### config.mk
export PLATFORM = asap7
export DESIGN_NAME = fp_log_pipe
export DESIGN_NICKNAME = d
export VERILOG_FILES = /design/src/rtl/fp_log_pkg.sv /design/src/rtl/fp_log_mant_rom.sv /design/src/rtl/fp_log_pipe.sv
export SDC_FILE = /design/constraint.sdc
export NUM_CORES = 1
export LEC_CHECK = 0
export BUFFER_PORTS_ARGS = -buffer_cell BUFx2_ASAP7_75t_R
export CAP_MARGIN = 10
export CORE_ASPECT_RATIO = 0.5
export CORE_UTILIZATION = 35
export CORNER = BC
export CTS_BUF_LIST = BUFx16f_ASAP7_75t_R
export CTS_CLUSTER_DIAMETER = 20
export DETAILED_ROUTE_END_ITERATION = 6
export HOLD_SLACK_MARGIN = 6.0
export REMOVE_ABC_BUFFERS = 1
export SYNTH_ARGS = -nofsm -noshare
export SYNTH_HDL_FRONTEND = slang
export SYNTH_SLANG_ARGS = --single-unit
### constraint.sdc
# times in ps, capacitances in fF
create_clock -name clk -period 1963 [get_ports clk]
set_input_delay 98.15 -clock clk [delete_from_list [all_inputs] [get_ports clk]]
set_output_delay 98.15 -clock clk [all_outputs]
set_load 10 [all_outputs]
### src/rtl/fp_log_pkg.sv
// Shared constants, flag type and table generator for the small-float log unit.
// The mantissa table is computed at elaboration so it tracks MANT_W/FRAC_W.
package fp_log_pkg;

  localparam int DEF_EXP_W  = 5;
  localparam int DEF_MANT_W = 6;
  localparam int DEF_FRAC_W = 14;
  localparam int DEF_OUT_W  = 20;

  // ln(2) in Q0.16, kept one bit wider so it can be used as a positive signed operand
  localparam logic [16:0] LN2_Q16 = 17'd45426;

  typedef struct packed {
    logic zero;
    logic neg;
    logic special;
  } log_flags_t;

  function automatic int fp_bias(input int exp_w);
    return (1 << (exp_w - 1)) - 1;
  endfunction

  function automatic int unsigned rom_entry(input int idx, input int mant_w, input int frac_w);
    real l2;
    l2 = $ln(1.0 + real'(idx) / real'(1 << mant_w)) / $ln(2.0);
    return unsigned'($rtoi(l2 * real'(1 << frac_w) + 0.5));
  endfunction

endpackage

### src/rtl/fp_log_mant_rom.sv
// log2(1 + idx/2^MANT_W) table in unsigned Q0.FRAC_W, combinational read.
module fp_log_mant_rom
  import fp_log_pkg::*;
#(
  parameter int MANT_W = DEF_MANT_W,
  parameter int FRAC_W = DEF_FRAC_W
) (
  input  logic [MANT_W-1:0] idx_i,
  output logic [FRAC_W-1:0] frac_o
);

  localparam int DEPTH = 1 << MANT_W;

  logic [FRAC_W-1:0] rom [DEPTH];

  for (genvar gi = 0; gi < DEPTH; gi++) begin : g_rom
    localparam int unsigned ENTRY = rom_entry(gi, MANT_W, FRAC_W);
    assign rom[gi] = ENTRY[FRAC_W-1:0];
  end

  assign frac_o = rom[idx_i];

endmodule

### src/rtl/fp_log_pipe.sv
// Three-stage elastic log2/ln unit for small custom floats: decode, table lookup,
// then ln scaling and clamping of zero/inf/NaN.
module fp_log_pipe
  import fp_log_pkg::*;
#(
  parameter int EXP_W  = DEF_EXP_W,
  parameter int MANT_W = DEF_MANT_W,
  parameter int FRAC_W = DEF_FRAC_W,
  parameter int OUT_W  = DEF_OUT_W
) (
  input  logic                    clk,
  input  logic                    rst_n,
  input  logic                    in_valid,
  output logic                    in_ready,
  input  logic [EXP_W+MANT_W:0]   in_data,
  input  logic                    in_ln,
  output logic                    out_valid,
  input  logic                    out_ready,
  output logic [OUT_W-1:0]        out_log,
  output logic                    out_zero,
  output logic                    out_neg,
  output logic                    out_special
);

  localparam int BIAS = fp_bias(EXP_W);
  localparam int IW   = OUT_W - FRAC_W;
  localparam int PW   = OUT_W + 17;

  if ((BIAS - 1 + MANT_W) > (1 << (IW - 1)) || BIAS > ((1 << (IW - 1)) - 1)) begin : g_bad_out_w
    $error("fp_log_pipe: OUT_W-FRAC_W too small for the exponent range");
  end

  // Stage 1: decoded exponent, table index, flags
  logic              v1_q;
  logic [IW-1:0]     int1_q, int1_d;
  logic [MANT_W-1:0] idx1_q, idx1_d;
  log_flags_t        flags1_q, flags1_d;
  logic              ln1_q;
  // Stage 2: fixed-point log2
  logic              v2_q;
  logic [OUT_W-1:0]  val2_q, val2_d;
  log_flags_t        flags2_q;
  logic              ln2_q;
  // Stage 3: final result
  logic              v3_q;
  logic [OUT_W-1:0]  log3_q, log3_d;
  log_flags_t        flags3_q;

  logic ready1, ready2, ready3;
  logic [EXP_W-1:0]  exp_in;
  logic [MANT_W-1:0] mant_in;
  int                lead_pos;
  logic [FRAC_W-1:0] rom_frac;
  logic signed [PW-1:0] ln_prod, ln_sum;
  logic ln_unused;

  assign ready3   = !v3_q || out_ready;
  assign ready2   = !v2_q || ready3;
  assign ready1   = !v1_q || ready2;
  assign in_ready = ready1;

  assign exp_in  = in_data[EXP_W+MANT_W-1:MANT_W];
  assign mant_in = in_data[MANT_W-1:0];

  always_comb begin
    lead_pos = 0;
    for (int i = 0; i < MANT_W; i++) begin
      if (mant_in[i]) lead_pos = i;
    end
  end

  always_comb begin
    int1_d   = IW'(exp_in) - IW'(BIAS);
    idx1_d   = mant_in;
    flags1_d = '{zero: 1'b0, neg: in_data[EXP_W+MANT_W], special: 1'b0};
    if (exp_in == '1) begin
      flags1_d.special = 1'b1;
    end else if (exp_in == '0) begin
      if (mant_in == '0) begin
        flags1_d.zero = 1'b1;
      end else begin
        // Subnormal: normalise so the leading one becomes the implicit bit
        int1_d = IW'(1 - BIAS - MANT_W) + IW'(lead_pos);
        idx1_d = MANT_W'(mant_in << (MANT_W - lead_pos));
      end
    end
  end

  fp_log_mant_rom #(
    .MANT_W(MANT_W),
    .FRAC_W(FRAC_W)
  ) u_rom (
    .idx_i (idx1_q),
    .frac_o(rom_frac)
  );

  // frac < 2^FRAC_W, so (int << FRAC_W) + frac is a plain concatenation
  assign val2_d = {int1_q, rom_frac};

  always_comb begin
    ln_prod = PW'($signed(val2_q)) * PW'($signed(LN2_Q16));
    ln_sum  = ln_prod + PW'(32768);
    log3_d  = val2_q;
    if (ln2_q)             log3_d = ln_sum[OUT_W+15:16];
    if (flags2_q.zero)     log3_d = {1'b1, {(OUT_W-1){1'b0}}};
    if (flags2_q.special)  log3_d = {1'b0, {(OUT_W-1){1'b1}}};
  end

  assign ln_unused = ^{ln_sum[PW-1:OUT_W+16], ln_sum[15:0]};

  always_ff @(posedge clk) begin
    if (!rst_n) begin
      v1_q     <= 1'b0;
      int1_q   <= '0;
      idx1_q   <= '0;
      flags1_q <= '0;
      ln1_q    <= 1'b0;
      v2_q     <= 1'b0;
      val2_q   <= '0;
      flags2_q <= '0;
      ln2_q    <= 1'b0;
      v3_q     <= 1'b0;
      log3_q   <= '0;
      flags3_q <= '0;
    end else begin
      if (ready1) begin
        v1_q <= in_valid;
        if (in_valid) begin
          int1_q   <= int1_d;
          idx1_q   <= idx1_d;
          flags1_q <= flags1_d;
          ln1_q    <= in_ln;
        end
      end
      if (ready2) begin
        v2_q <= v1_q;
        if (v1_q) begin
          val2_q   <= val2_d;
          flags2_q <= flags1_q;
          ln2_q    <= ln1_q;
        end
      end
      if (ready3) begin
        v3_q <= v2_q;
        if (v2_q) begin
          log3_q   <= log3_d;
          flags3_q <= flags2_q;
        end
      end
    end
  end

  assign out_valid   = v3_q;
  assign out_log     = log3_q;
  assign out_zero    = flags3_q.zero;
  assign out_neg     = flags3_q.neg;
  assign out_special = flags3_q.special;

endmodule

Word-level counts from Yosys, hierarchy flattened
Memory sizes are Yosys's and may differ from the RTL's. A register that Yosys moved wholly into a read port is not among the register bits.
Cells that the tools add are included.
{"block": "classes", "n_mux": 20, "bitwise_logic": 1, "n_reduce_logical": 12, "order_cmp": 1, "shift": 1, "eq_ne": 1, "n_mul": 1, "add_sub_neg": 4}
{"operator": "$mux 32", "n": 4}
{"operator": "$mux 20", "n": 3}
{"operator": "$add 36x17->36 const B", "n": 1}
{"operator": "$mux 6", "n": 6}
{"operator": "$mul 20x16->35 const B", "n": 1}
{"operator": "$shl 6x32->6", "n": 1}
{"operator": "$sub 4x32->32 const A", "n": 1}
{"operator": "$mux 14", "n": 2}
{"operator": "$ge 7x7->1 const B", "n": 1}
{"operator": "$not 6->7", "n": 1}
{"operator": "$add 6x6->6 const A", "n": 1}
{"operator": "$logic_not 6->1", "n": 1}
{"operator": "$reduce_and 2->1", "n": 3}
{"operator": "$sub 5x4->6 const B", "n": 1}
{"operator": "$eq 5x5->1 const B", "n": 1}
{"operator": "$logic_not 5->1", "n": 1}
{"operator": "$mux 1", "n": 5}
{"operator": "$logic_not 1->1", "n": 4}
{"operator": "$logic_or 1x1->1", "n": 3}
{"block": "word_totals", "word_cells": 60, "memories": 1, "register_bits": 66, "romBits": 896}
{"name": "(no name shown)", "depth": 64, "word_bits": 14, "read_ports": 1, "rd_clocked_by_memory_dff": 1, "write_ports": 0, "line": "fp_log_mant_rom.sv:21", "source": "assign frac_o = rom[idx_i];"}

Logic depth before layout (Yosys ltp)
Gate-level depths: netlist of the first run.
{"block": "logic_depth", "word_depth": 10, "depth_mapped": 25, "mapped_depth_nobuf": 24}

Hierarchy
Synthesis of the first run repeated with hierarchy kept, for this count alone.
{"block": "unflattened", "cells_unflattened": 1483, "hier_area_um2": 172.365}
{"module": "fp_log_pipe", "cells_per_inst": 1294, "area_per_inst_um2": 152.478, "n_inst": 1}
{"module": "fp_log_mant_rom", "cells_per_inst": 189, "area_per_inst_um2": 19.887, "n_inst": 1}

Least setup slack after synthesis of the first run
Ideal clock, no wire load.
{"block": "synth_path", "path_type": "register -> register", "from": "reg val2_q[4]", "to": "reg log3_q[16] (netlist: out_log[16])", "required_time_ps": 1947.8, "setup_time_ps": 15.2, "arrival_time_ps": 633.1, "path_stages_with_launch": 25, "path_slack_ps": 1314.8, "path_cell_list": "DFFHQNx1 -> BUFx2 -> BUFx2 -> BUFx2 -> OR3x1 -> NAND2x1 -> FAx1 -> FAx1 -> INVx1 -> FAx1 -> INVx1 -> FAx1 -> XOR2x2 -> AND3x1 -> NAND2x1 -> OA21x2 -> AO21x1 -> NAND2x1 -> AOI21x1 -> OA21x2 -> XNOR2x2 -> AND5x1 -> AND5x2 -> AND3x1 -> OA31x2"}
{"block": "synth_via", "elab_chain_len": 5}
{"element": "start, declared", "line": "fp_log_pipe.sv:41", "source": "logic [OUT_W-1:0] val2_q, val2_d;"}
{"element": "$mul 20x16->35", "line": "fp_log_pipe.sv:101", "source": "ln_prod = PW'($signed(val2_q)) * PW'($signed(LN2_Q16));"}
{"element": "$add 36x17->36", "line": "fp_log_pipe.sv:102", "source": "ln_sum = ln_prod + PW'(32768);"}
{"element": "$mux 20", "line": "fp_log_pipe.sv:104", "source": "if (ln2_q) log3_d = ln_sum[OUT_W+15:16];"}
{"element": "$mux 20", "line": "fp_log_pipe.sv:105", "source": "if (flags2_q.zero) log3_d = {1'b1, {(OUT_W-1){1'b0}}};"}
{"element": "$mux 20", "line": "fp_log_pipe.sv:106", "source": "if (flags2_q.special) log3_d = {1'b0, {(OUT_W-1){1'b1}}};"}
{"element": "end signal, assigned", "line": "fp_log_pipe.sv:146", "source": "log3_q <= log3_d;"}
{"element": "end, declared", "line": "fp_log_pipe.sv:46", "source": "logic [OUT_W-1:0] log3_q, log3_d;"}
No other way between the ends.
A chain may end at the register's enable or synchronous reset.

Final worst setup path of the first run
Same ends and word-level chain as after synthesis.

==> flow_summary.ini, run 1 <==
[outcome]
status = complete, no violations

[worst_setup_path]
r2r-end = out_log[16]
timing.rr.start = val2_q[4]
crit_fanout = 27
critPathArrivalTime_ps = 847
worst_ep_required_time_ps = 1993
rrSetupSlack_ps = 1146
cp-end-kind = flip-flop
r2r_cells = 23
cp-start-kind = flip-flop
critPathKind = flip-flop to flip-flop

[clocking]
numClockSinks = 66
holdBufCountCts = 0
htree_levels = 3
cts_tree = done
ctsLongestPathBuffers = 2
root_buffer = BUFx16f
cts_buffers = 9
clk_latency_ps = 42
postCtsSetupRepairBufs = 0
clk_pin_slew_ps = 12
ctsResizeCount = 0

[drt]
top_layer = M5
m2_length_mm = 1.64
drt_pass1_iterations = 4
ant_nets = 0
m4WireLength_um = 368
vias = 12900
drc_errors = 0
avgRoutedWirePerCell_um = 2.51
wl_m3_mm = 1.90
drt-initial-drc-count = 441
drt_wl_total_mm = 3.96
vias_per_cell = 8.18

[synthesis]
seq_area_frac_synth = 0.113
netlist_instances = 1486
synth_ff_type = DFFHQNx1
synth_cell_type_count = 49
netlist_area_um2 = 170
yosysWarnings = 1
syn_area_per_cell_um2 = 0.115
async_flop_share = 0
ys_ff_latch = 66

[power_and_ir_drop]
ir_worst_vdd_mv = 1.11
p_leak_uw = 0.124
power_density_nw_per_um2 = 3720

[grt]
grt_first_pass_wirelength_mm = 6.12
grt_max_degree = 62
grt_pass1_vias = 11200
grt_overflow = 0
grtUsageTotal = 0.0816

[timing]
setup_viol = 0
fin_worst_skew_ps = 5.38
period_share = 0.416
worst_slack_ps = 1146
rsz0062_at_grt = no
relSlewSlack = 0.400
slew_violations = 0
hold_viol_final = 0
fin_crit_ps = 817
max_freq_mhz = 1220
setup_tns_ps = 0
worst_slew_pin_slew_ps = 192

[floorplan]
start_util = 0.355
die_h_um = 17.6
num_io_pins = 42
num_rows = 57
dieArea_um2 = 584
die_w_um = 33.2
coreArea_um2 = 479

[placement]
gp_congestion = 0.612
io_buffer_count = 41
pre_cts_ws_ps = 1148
dp_cells = 1563
hpwl_mm = 2.95

[finish]
fin_cells = 1579
n_fill_cell = 2359
area_growth_pct = 2.02
post_route_cells_drive_above_1_share = 0.396
final_cell_mix = INVx1, NAND2x1, XNOR2x2
final_common_cell = INVx1
final_net_count = 1534
antenna_cells = 0

[min_path]
whs_endpoint = int1_q[0]
hold_path_depth = 1
hold_path_class = flip-flop to flip-flop
hold_start = int1_q[0]

[run]
maxCapViolations = 0
worst max-delay path: stages, from the launching register on:
cell      delay (ps)
DFFHQNx1         105
INVx1             60
NAND2x1           38
AND2x2            20
XNOR2x2           27
FAx1              48
FAx1              39
INVx1             16
FAx1              31
INVx1             13
FAx1             102
NOR2x1            39
OAI21x1           25
MAJx2             21
AO21x1            15
AO21x1            19
INVx1              8
AO211x2           18
NAND2x1           17
XNOR2x2           25
AND5x1            31
AND5x2            38
AND3x1            22
OA31x2            19
final cells by class:
cell class	instances	area, um^2	area share
clock inverter	6	1.27	0.00731
sequential	66	19.2	0.111
inverter	158	7.06	0.0406
clock buffer	10	3.21	0.0185
tap	143	4.17	0.0240
timing repair buffer	45	3.34	0.0192
multi-input combinational	1151	135	0.779
cell families after synthesis:
family	share of synthesized area
simple gates	0.243
xor+xnor	0.151
compound gates	0.274
fa+ha+maj	0.127
buf+inv	0.0917
flops	0.113
worst max path at each step:
stage	slack [ps]	startpoint	to
2_1_floorplan	1210	val2_q[4]	out_log[16]
3_3_place_gp	1159	val2_q[4]	out_log[16]
3_5_place_dp	1148	val2_q[4]	out_log[16]
4_1_cts	1151	val2_q[4]	out_log[16]
5_1_grt	1112	val2_q[4]	out_log[16]
6_report	1146	val2_q[4]	out_log[16]
metal layers:
| metal | GRT usage | up-vias |
|---|---|---|
| M1 | - | 4782 |
| M2 | 0.207 | 7329 |
| M3 | 0.160 | 729 |
| M4 | 0.0170 | 82 |
| M5 | 0.0117 | 0 |
| M6 | 0 | 0 |
| M7 | 0 | - |
state kept, by name, indices dropped and copies added, names as in the netlist:
| signal | flops |
|---|---|
| out_log | 20 |
| val2_q | 20 |
| idx1_q | 6 |
| int1_q | 6 |
| flags1_q | 3 |
| flags2_q | 3 |
| ln1_q | 1 |
| ln2_q | 1 |
| out_neg | 1 |
| out_special | 1 |
| out_valid | 1 |
| out_zero | 1 |
| v1_q | 1 |
| v2_q | 1 |
report_power, final:
group          switching (uW)  internal, uW
Clock                    29.7          48.6
Combinational             256           243
Sequential               12.0          55.6
Total                     298           347
cells in the mapped netlist (20+ instances only):
cell type,number,share of area
MAJx2,31,0.024
AO21x1,123,0.063
OR3x1,52,0.027
FAx1,86,0.10
AND2x2,68,0.035
OA211x2,72,0.049
OR4x1,20,0.012
DFFHQNx1,66,0.11
OA21x2,100,0.060
INVx1,154,0.040
OR2x2,46,0.024
XOR2x2,36,0.034
AO221x1,24,0.021
BUFx2,104,0.045
XNOR2x2,124,0.12
NAND2x1,130,0.067
AND3x1,46,0.024
NOR2x1,58,0.030
OAI21x1,25,0.017
through the flow:
step	hold slack (ps)	utilization	power, uW	instance area [um^2]
2_1_floorplan	39.0	-	519	162
3_3_place_gp	40.4	0.353	565	169
3_5_place_dp	41.5	0.353	565	169
4_1_cts	41.8	0.363	644	174
5_1_grt	43.9	0.363	668	174
6_report	41.3	0.363	646	174
Note: power is estimated with default switching activity, not from simulation.
==> inputs of run 2 (changes only) <==
==> constraint.sdc (replaced) <==
# times in ps, capacitances in fF
create_clock -name clk -period 800 [get_ports clk]
set_input_delay 40 -clock clk [delete_from_list [all_inputs] [get_ports clk]]
set_output_delay 40 -clock clk [all_outputs]
set_load 10 [all_outputs]
==> flow_summary.ini, run 2 (same netlist as run 1, synthesis figures left out) <==
[floorplan]
num_rows = 57
dieArea_um2 = 584
die_h_um = 17.6
num_io_pins = 42
die_w_um = 33.2
start_util = 0.355
coreArea_um2 = 479

[power_and_ir_drop]
intPower_uw = 863
p_sw_frac = 0.459
switching_power_uw = 731
clock_power_share = 0.126
power_density_nw_per_um2 = 9080
ir_worst_vdd_mv = 3.41
power_frac_comb = 0.778
p_seq_frac = 0.095
p_leak_uw = 0.127

[timing]
setup_viol = 0
hold_viol_final = 0
worst_slew_pin_slew_ps = 200
rsz0062_at_grt = no
relSlewSlack = 0.376
max_freq_mhz = 1370
period_share = 0.911
fin_worst_skew_ps = 5.05
setup_tns_ps = 0
fin_crit_ps = 729
slew_violations = 0

[finish]
n_fill_cell = 2306
final_common_cell = INVx1
post_route_cells_drive_above_1_share = 0.404
area_growth_pct = 3.14
final_cell_mix = INVx1, NAND2x1, XNOR2x2
antenna_cells = 0
final_net_count = 1555
multi_input_area_um2 = 135
final_cell_area_um2 = 176
seq_area_um2 = 19.2

[grt]
use_m3 = 0.160
m4_usage = 0.0163
grtUsageTotal = 0.0831
grt_pass1_vias = 11500
grt_max_degree = 62
busiest_layer = M2
grt_overflow = 0
grt_util_m2 = 0.214
grt_first_pass_wirelength_mm = 6.26

[clocking]
postCtsSetupRepairBufs = 0
clk_latency_ps = 41
cts_buffers = 9
ctsLongestPathBuffers = 2
ctsResizeCount = 0
holdBufCountCts = 0
numClockSinks = 66
cts_tree = done
clk_pin_slew_ps = 13
htree_levels = 3
root_buffer = BUFx16f

[placement]
gp_congestion = 0.614
io_buffer_count = 41
placed_cell_area_um2 = 171
hpwl_mm = 3.03

[worst_setup_path]
critPathKind = flip-flop to flip-flop
cp-end-kind = flip-flop
worst_ep_required_time_ps = 831
critPathArrivalTime_ps = 760
cp_slowest_stage_delay_ps = 101
crit_fanout = 7
cp-start-kind = flip-flop
slowest_stage = FAx1
cp_cell_sequence = INVx1, NAND2x1, AND2x2, XNOR2x2, FAx1, FAx1, INVx1, FAx1, INVx1, FAx1, NOR2x1, OAI21x1, MAJx2, AO21x1, AO21x1, INVx1, AO211x2, NAND2x1, XNOR2x2, AND5x1, AND5x2, AND3x1, OA31x2

[drt]
drt_pass1_iterations = 5
ant_nets = 0
drt-initial-drc-count = 365
vias = 13100
drc_errors = 0
avgRoutedWirePerCell_um = 2.52
vias_per_cell = 8.20
drt_wl_total_mm = 4.03

[min_path]
hold_path_class = input pin to flip-flop

[run]
maxCapViolations = 0

[outcome]
status = complete, no violations
[run 2: cell types whose count changed in the layout (fill, tap and decap cells not counted)]
cell | before | now
CKINVDCx6p67 | 1 | 0
BUFx3 | 4 | 24
BUFx16f | 10 | 11
INVx8 | 1 | 2
BUFx6f | 0 | 1
INVx5 | 2 | 1
[run 2: stage by stage]
| stage | power, uW | hold slack (ps) | setup slack [ps] | std cells | utilization |
|---|---|---|---|---|---|
| after global routing | 1650 | 17.9 | 39.6 | 1600 | 0.367 |
| after CTS | 1590 | 14.8 | 75.3 | 1600 | 0.367 |
| after floorplan | 1270 | 39.0 | 47.1 | 1375 | - |
| after global placement | 1390 | 40.3 | 84.4 | 1584 | 0.357 |
| after detailed placement | 1390 | 40.6 | 73.3 | 1584 | 0.357 |
| final | 1590 | 19.4 | 71.2 | 1600 | 0.367 |
[run 2: layout make-up]
| cell class | instances | area share |
|---|---|---|
| inverter | 158 | 0.0402 |
| multi-input combinational | 1151 | 0.771 |
| sequential | 66 | 0.110 |
| clock buffer | 11 | 0.0201 |
| clock inverter | 5 | 0.00548 |
| tap | 143 | 0.0238 |
| timing repair buffer | 66 | 0.0298 |
[run 2: path summary, 6_finish.rpt]
check             depth (start not counted)         from  slack, ps           to
setup / recovery                         23    val2_q[5]         71  out_log[16]
hold / removal                            2  in_data[11]         19  flags1_q[1]
setup reg to reg                         23    val2_q[5]         71  out_log[16]
hold reg to reg                           1    int1_q[0]         41    int1_q[0]
[run 2: critical path: cells and delay by family, from the launching register on]
| family | cells | cell delay [ps] |
|---|---|---|
| fa+ha+maj | 5 | 250 |
| simple gates | 7 | 191 |
| compound gates | 5 | 96 |
| buf+inv | 4 | 69 |
| flops | 1 | 57 |
| xor+xnor | 2 | 52 |
[run 2: routing by layer]
layer,wire [um],part of all wire
M7,0,0
M6,0,0
M5,68,0.017
M4,380,0.094
M3,1890,0.47
M2,1690,0.42
[run 2: power by group through the flow]
stage / Combinational (uW) / Clock (uW) / Sequential, uW
finish: 1240 / 202 / 152
floorplan: 1110 / 0 / 167
CTS: 1230 / 203 / 152
global route: 1290 / 207 / 152
global placement: 1230 / 0 / 155
detailed placement: 1230 / 0 / 155
==> inputs of run 3 (changes only) <==
--- a/config.mk
+++ b/config.mk
@@ -8,12 +8,13 @@
 export BUFFER_PORTS_ARGS = -buffer_cell BUFx2_ASAP7_75t_R
 export CAP_MARGIN = 10
 export CORE_ASPECT_RATIO = 0.5
-export CORE_UTILIZATION = 35
+export CORE_UTILIZATION = 57
 export CORNER = BC
 export CTS_BUF_LIST = BUFx16f_ASAP7_75t_R
 export CTS_CLUSTER_DIAMETER = 20
 export DETAILED_ROUTE_END_ITERATION = 6
 export HOLD_SLACK_MARGIN = 6.0
+export PLACE_DENSITY = 0.76
 export REMOVE_ABC_BUFFERS = 1
 export SYNTH_ARGS = -nofsm -noshare
 export SYNTH_HDL_FRONTEND = slang
==> flow_summary.ini, run 3 (same netlist as run 1, synthesis figures left out) <==
[grt]
grt_util_m2 = 0.297
m4_usage = 0.0230
grt_overflow = 0
busiest_layer = M2
grt_first_pass_wirelength_mm = 6.04
grt_max_degree = 62
grt_pass1_vias = 11900
grtUsageTotal = 0.123
use_m3 = 0.253

[finish]
area_growth_pct = 1.54
antenna_cells = 0
final_common_cell = INVx1
final_cell_area_um2 = 173
post_route_cells_drive_above_1_share = 0.402
final_net_count = 1550
utilization = 0.596
final_cell_mix = INVx1, NAND2x1, XNOR2x2

[timing]
worst_slack_ps = 59.8
hold_viol_final = 0
setup_tns_ps = 0
fin_crit_ps = 740
slew_violations = 0
setup_viol = 0
fin_worst_skew_ps = 4.73
rsz0062_at_grt = no
period_share = 0.925
relSlewSlack = 0.389
worst_slew_pin_slew_ps = 195
max_freq_mhz = 1350
holdWs_ps = 19.8

[worst_setup_path]
rrSetupSlack_ps = 60
timing.rr.start = val2_q[5]
r2r_cells = 23
critPathKind = flip-flop to flip-flop
worst_ep_required_time_ps = 828
cp-start-kind = flip-flop
crit_fanout = 13
slowest_stage = FAx1
crit_buf_inv = 4
crit_family = adder cells
cp_cell_sequence = INVx1, NAND2x1, AND2x2, XNOR2x2, FAx1, FAx1, INVx1, FAx1, INVx1, FAx1, NOR2x1, OAI21x1, MAJx2, AO21x1, AO21x1, INVx1, AO211x2, NAND2x1, XNOR2x2, AND5x1, AND5x2, AND3x1, OA31x2
cp_slowest_stage_delay_ps = 101
r2r-end = out_log[16]
cp-end-kind = flip-flop
critPathArrivalTime_ps = 769

[clocking]
ctsLongestPathBuffers = 2
root_buffer = BUFx16f
clk_pin_slew_ps = 9
ctsResizeCount = 0
postCtsSetupRepairBufs = 0
cts_tree = done
cts_buffers = 9
htree_levels = 3
numClockSinks = 66
holdBufCountCts = 0
clk_latency_ps = 41

[min_path]
hold_start = in_ln
hold_path_depth = 2
whs_endpoint = ln1_q
hold_path_class = input pin to flip-flop

[floorplan]
num_rows = 44
num_io_pins = 42
die_h_um = 14.2
dieArea_um2 = 376
coreArea_um2 = 290
die_w_um = 26.4
start_util = 0.587

[power_and_ir_drop]
power_density_nw_per_um2 = 9050
ir_worst_vdd_mv = 3.90
p_leak_uw = 0.126

[drt]
avgRoutedWirePerCell_um = 2.46
drt-initial-drc-count = 471
vias = 13200
drt_pass1_iterations = 4
drc_errors = 0
ant_nets = 0
vias_per_cell = 8.58
drt_wl_total_mm = 3.79

[placement]
gp_congestion = 0.612
placed_cell_area_um2 = 169
pre_cts_ws_ps = 65.3
io_buffer_count = 41
hpwl_mm = 2.87

[run]
maxCapViolations = 0

[outcome]
status = complete, no violations
## run 3: metrics by stage
stage,total power [uW],cells
finish,1560,1540
global route,1620,1540
CTS,1560,1540
detailed placement,1380,1524
global placement,1360,1524
floorplan,1270,1375
## run 3: layout make-up
cell class | instances | area [um^2]
Tap cell | 88 | 2.57
Clock inverter | 6 | 0.656
Timing Repair Buffer | 61 | 4.74
Clock buffer | 10 | 3.21
Inverter | 158 | 7.06
Multi-Input combinational cell | 1151 | 135
Sequential cell | 66 | 19.2
Fill cell | 1483 | 117
## run 3: metal layers
metal | up-vias | routed length (um) | share of wire
M1 | 4816 | - | -
M7 | - | 0 | 0
M4 | 73 | 458 | 0.12
M6 | 0 | 3 | 0.00079
M2 | 7297 | 1370 | 0.36
M3 | 1023 | 1890 | 0.50
M5 | 5 | 67 | 0.018
## run 3: how the worst max path moves through the flow
stage / cells past startpoint / end / start / slack, ps
after floorplan: 23 / out_log[16] / val2_q[4] / 47
after global placement: 23 / out_log[16] / val2_q[5] / 76
after detailed placement: 23 / out_log[16] / val2_q[5] / 65
after CTS: 23 / out_log[16] / val2_q[5] / 66
after global routing: 23 / out_log[16] / val2_q[5] / 36
final: 23 / out_log[16] / val2_q[5] / 60
## run 3: power by group
part	total, uW	internal (uW)	switching (uW)	leakage (uW)
logic	1230	597	630	0.111
registers	156	137	19.6	0.0107
clock network	182	117	65.1	0.00357
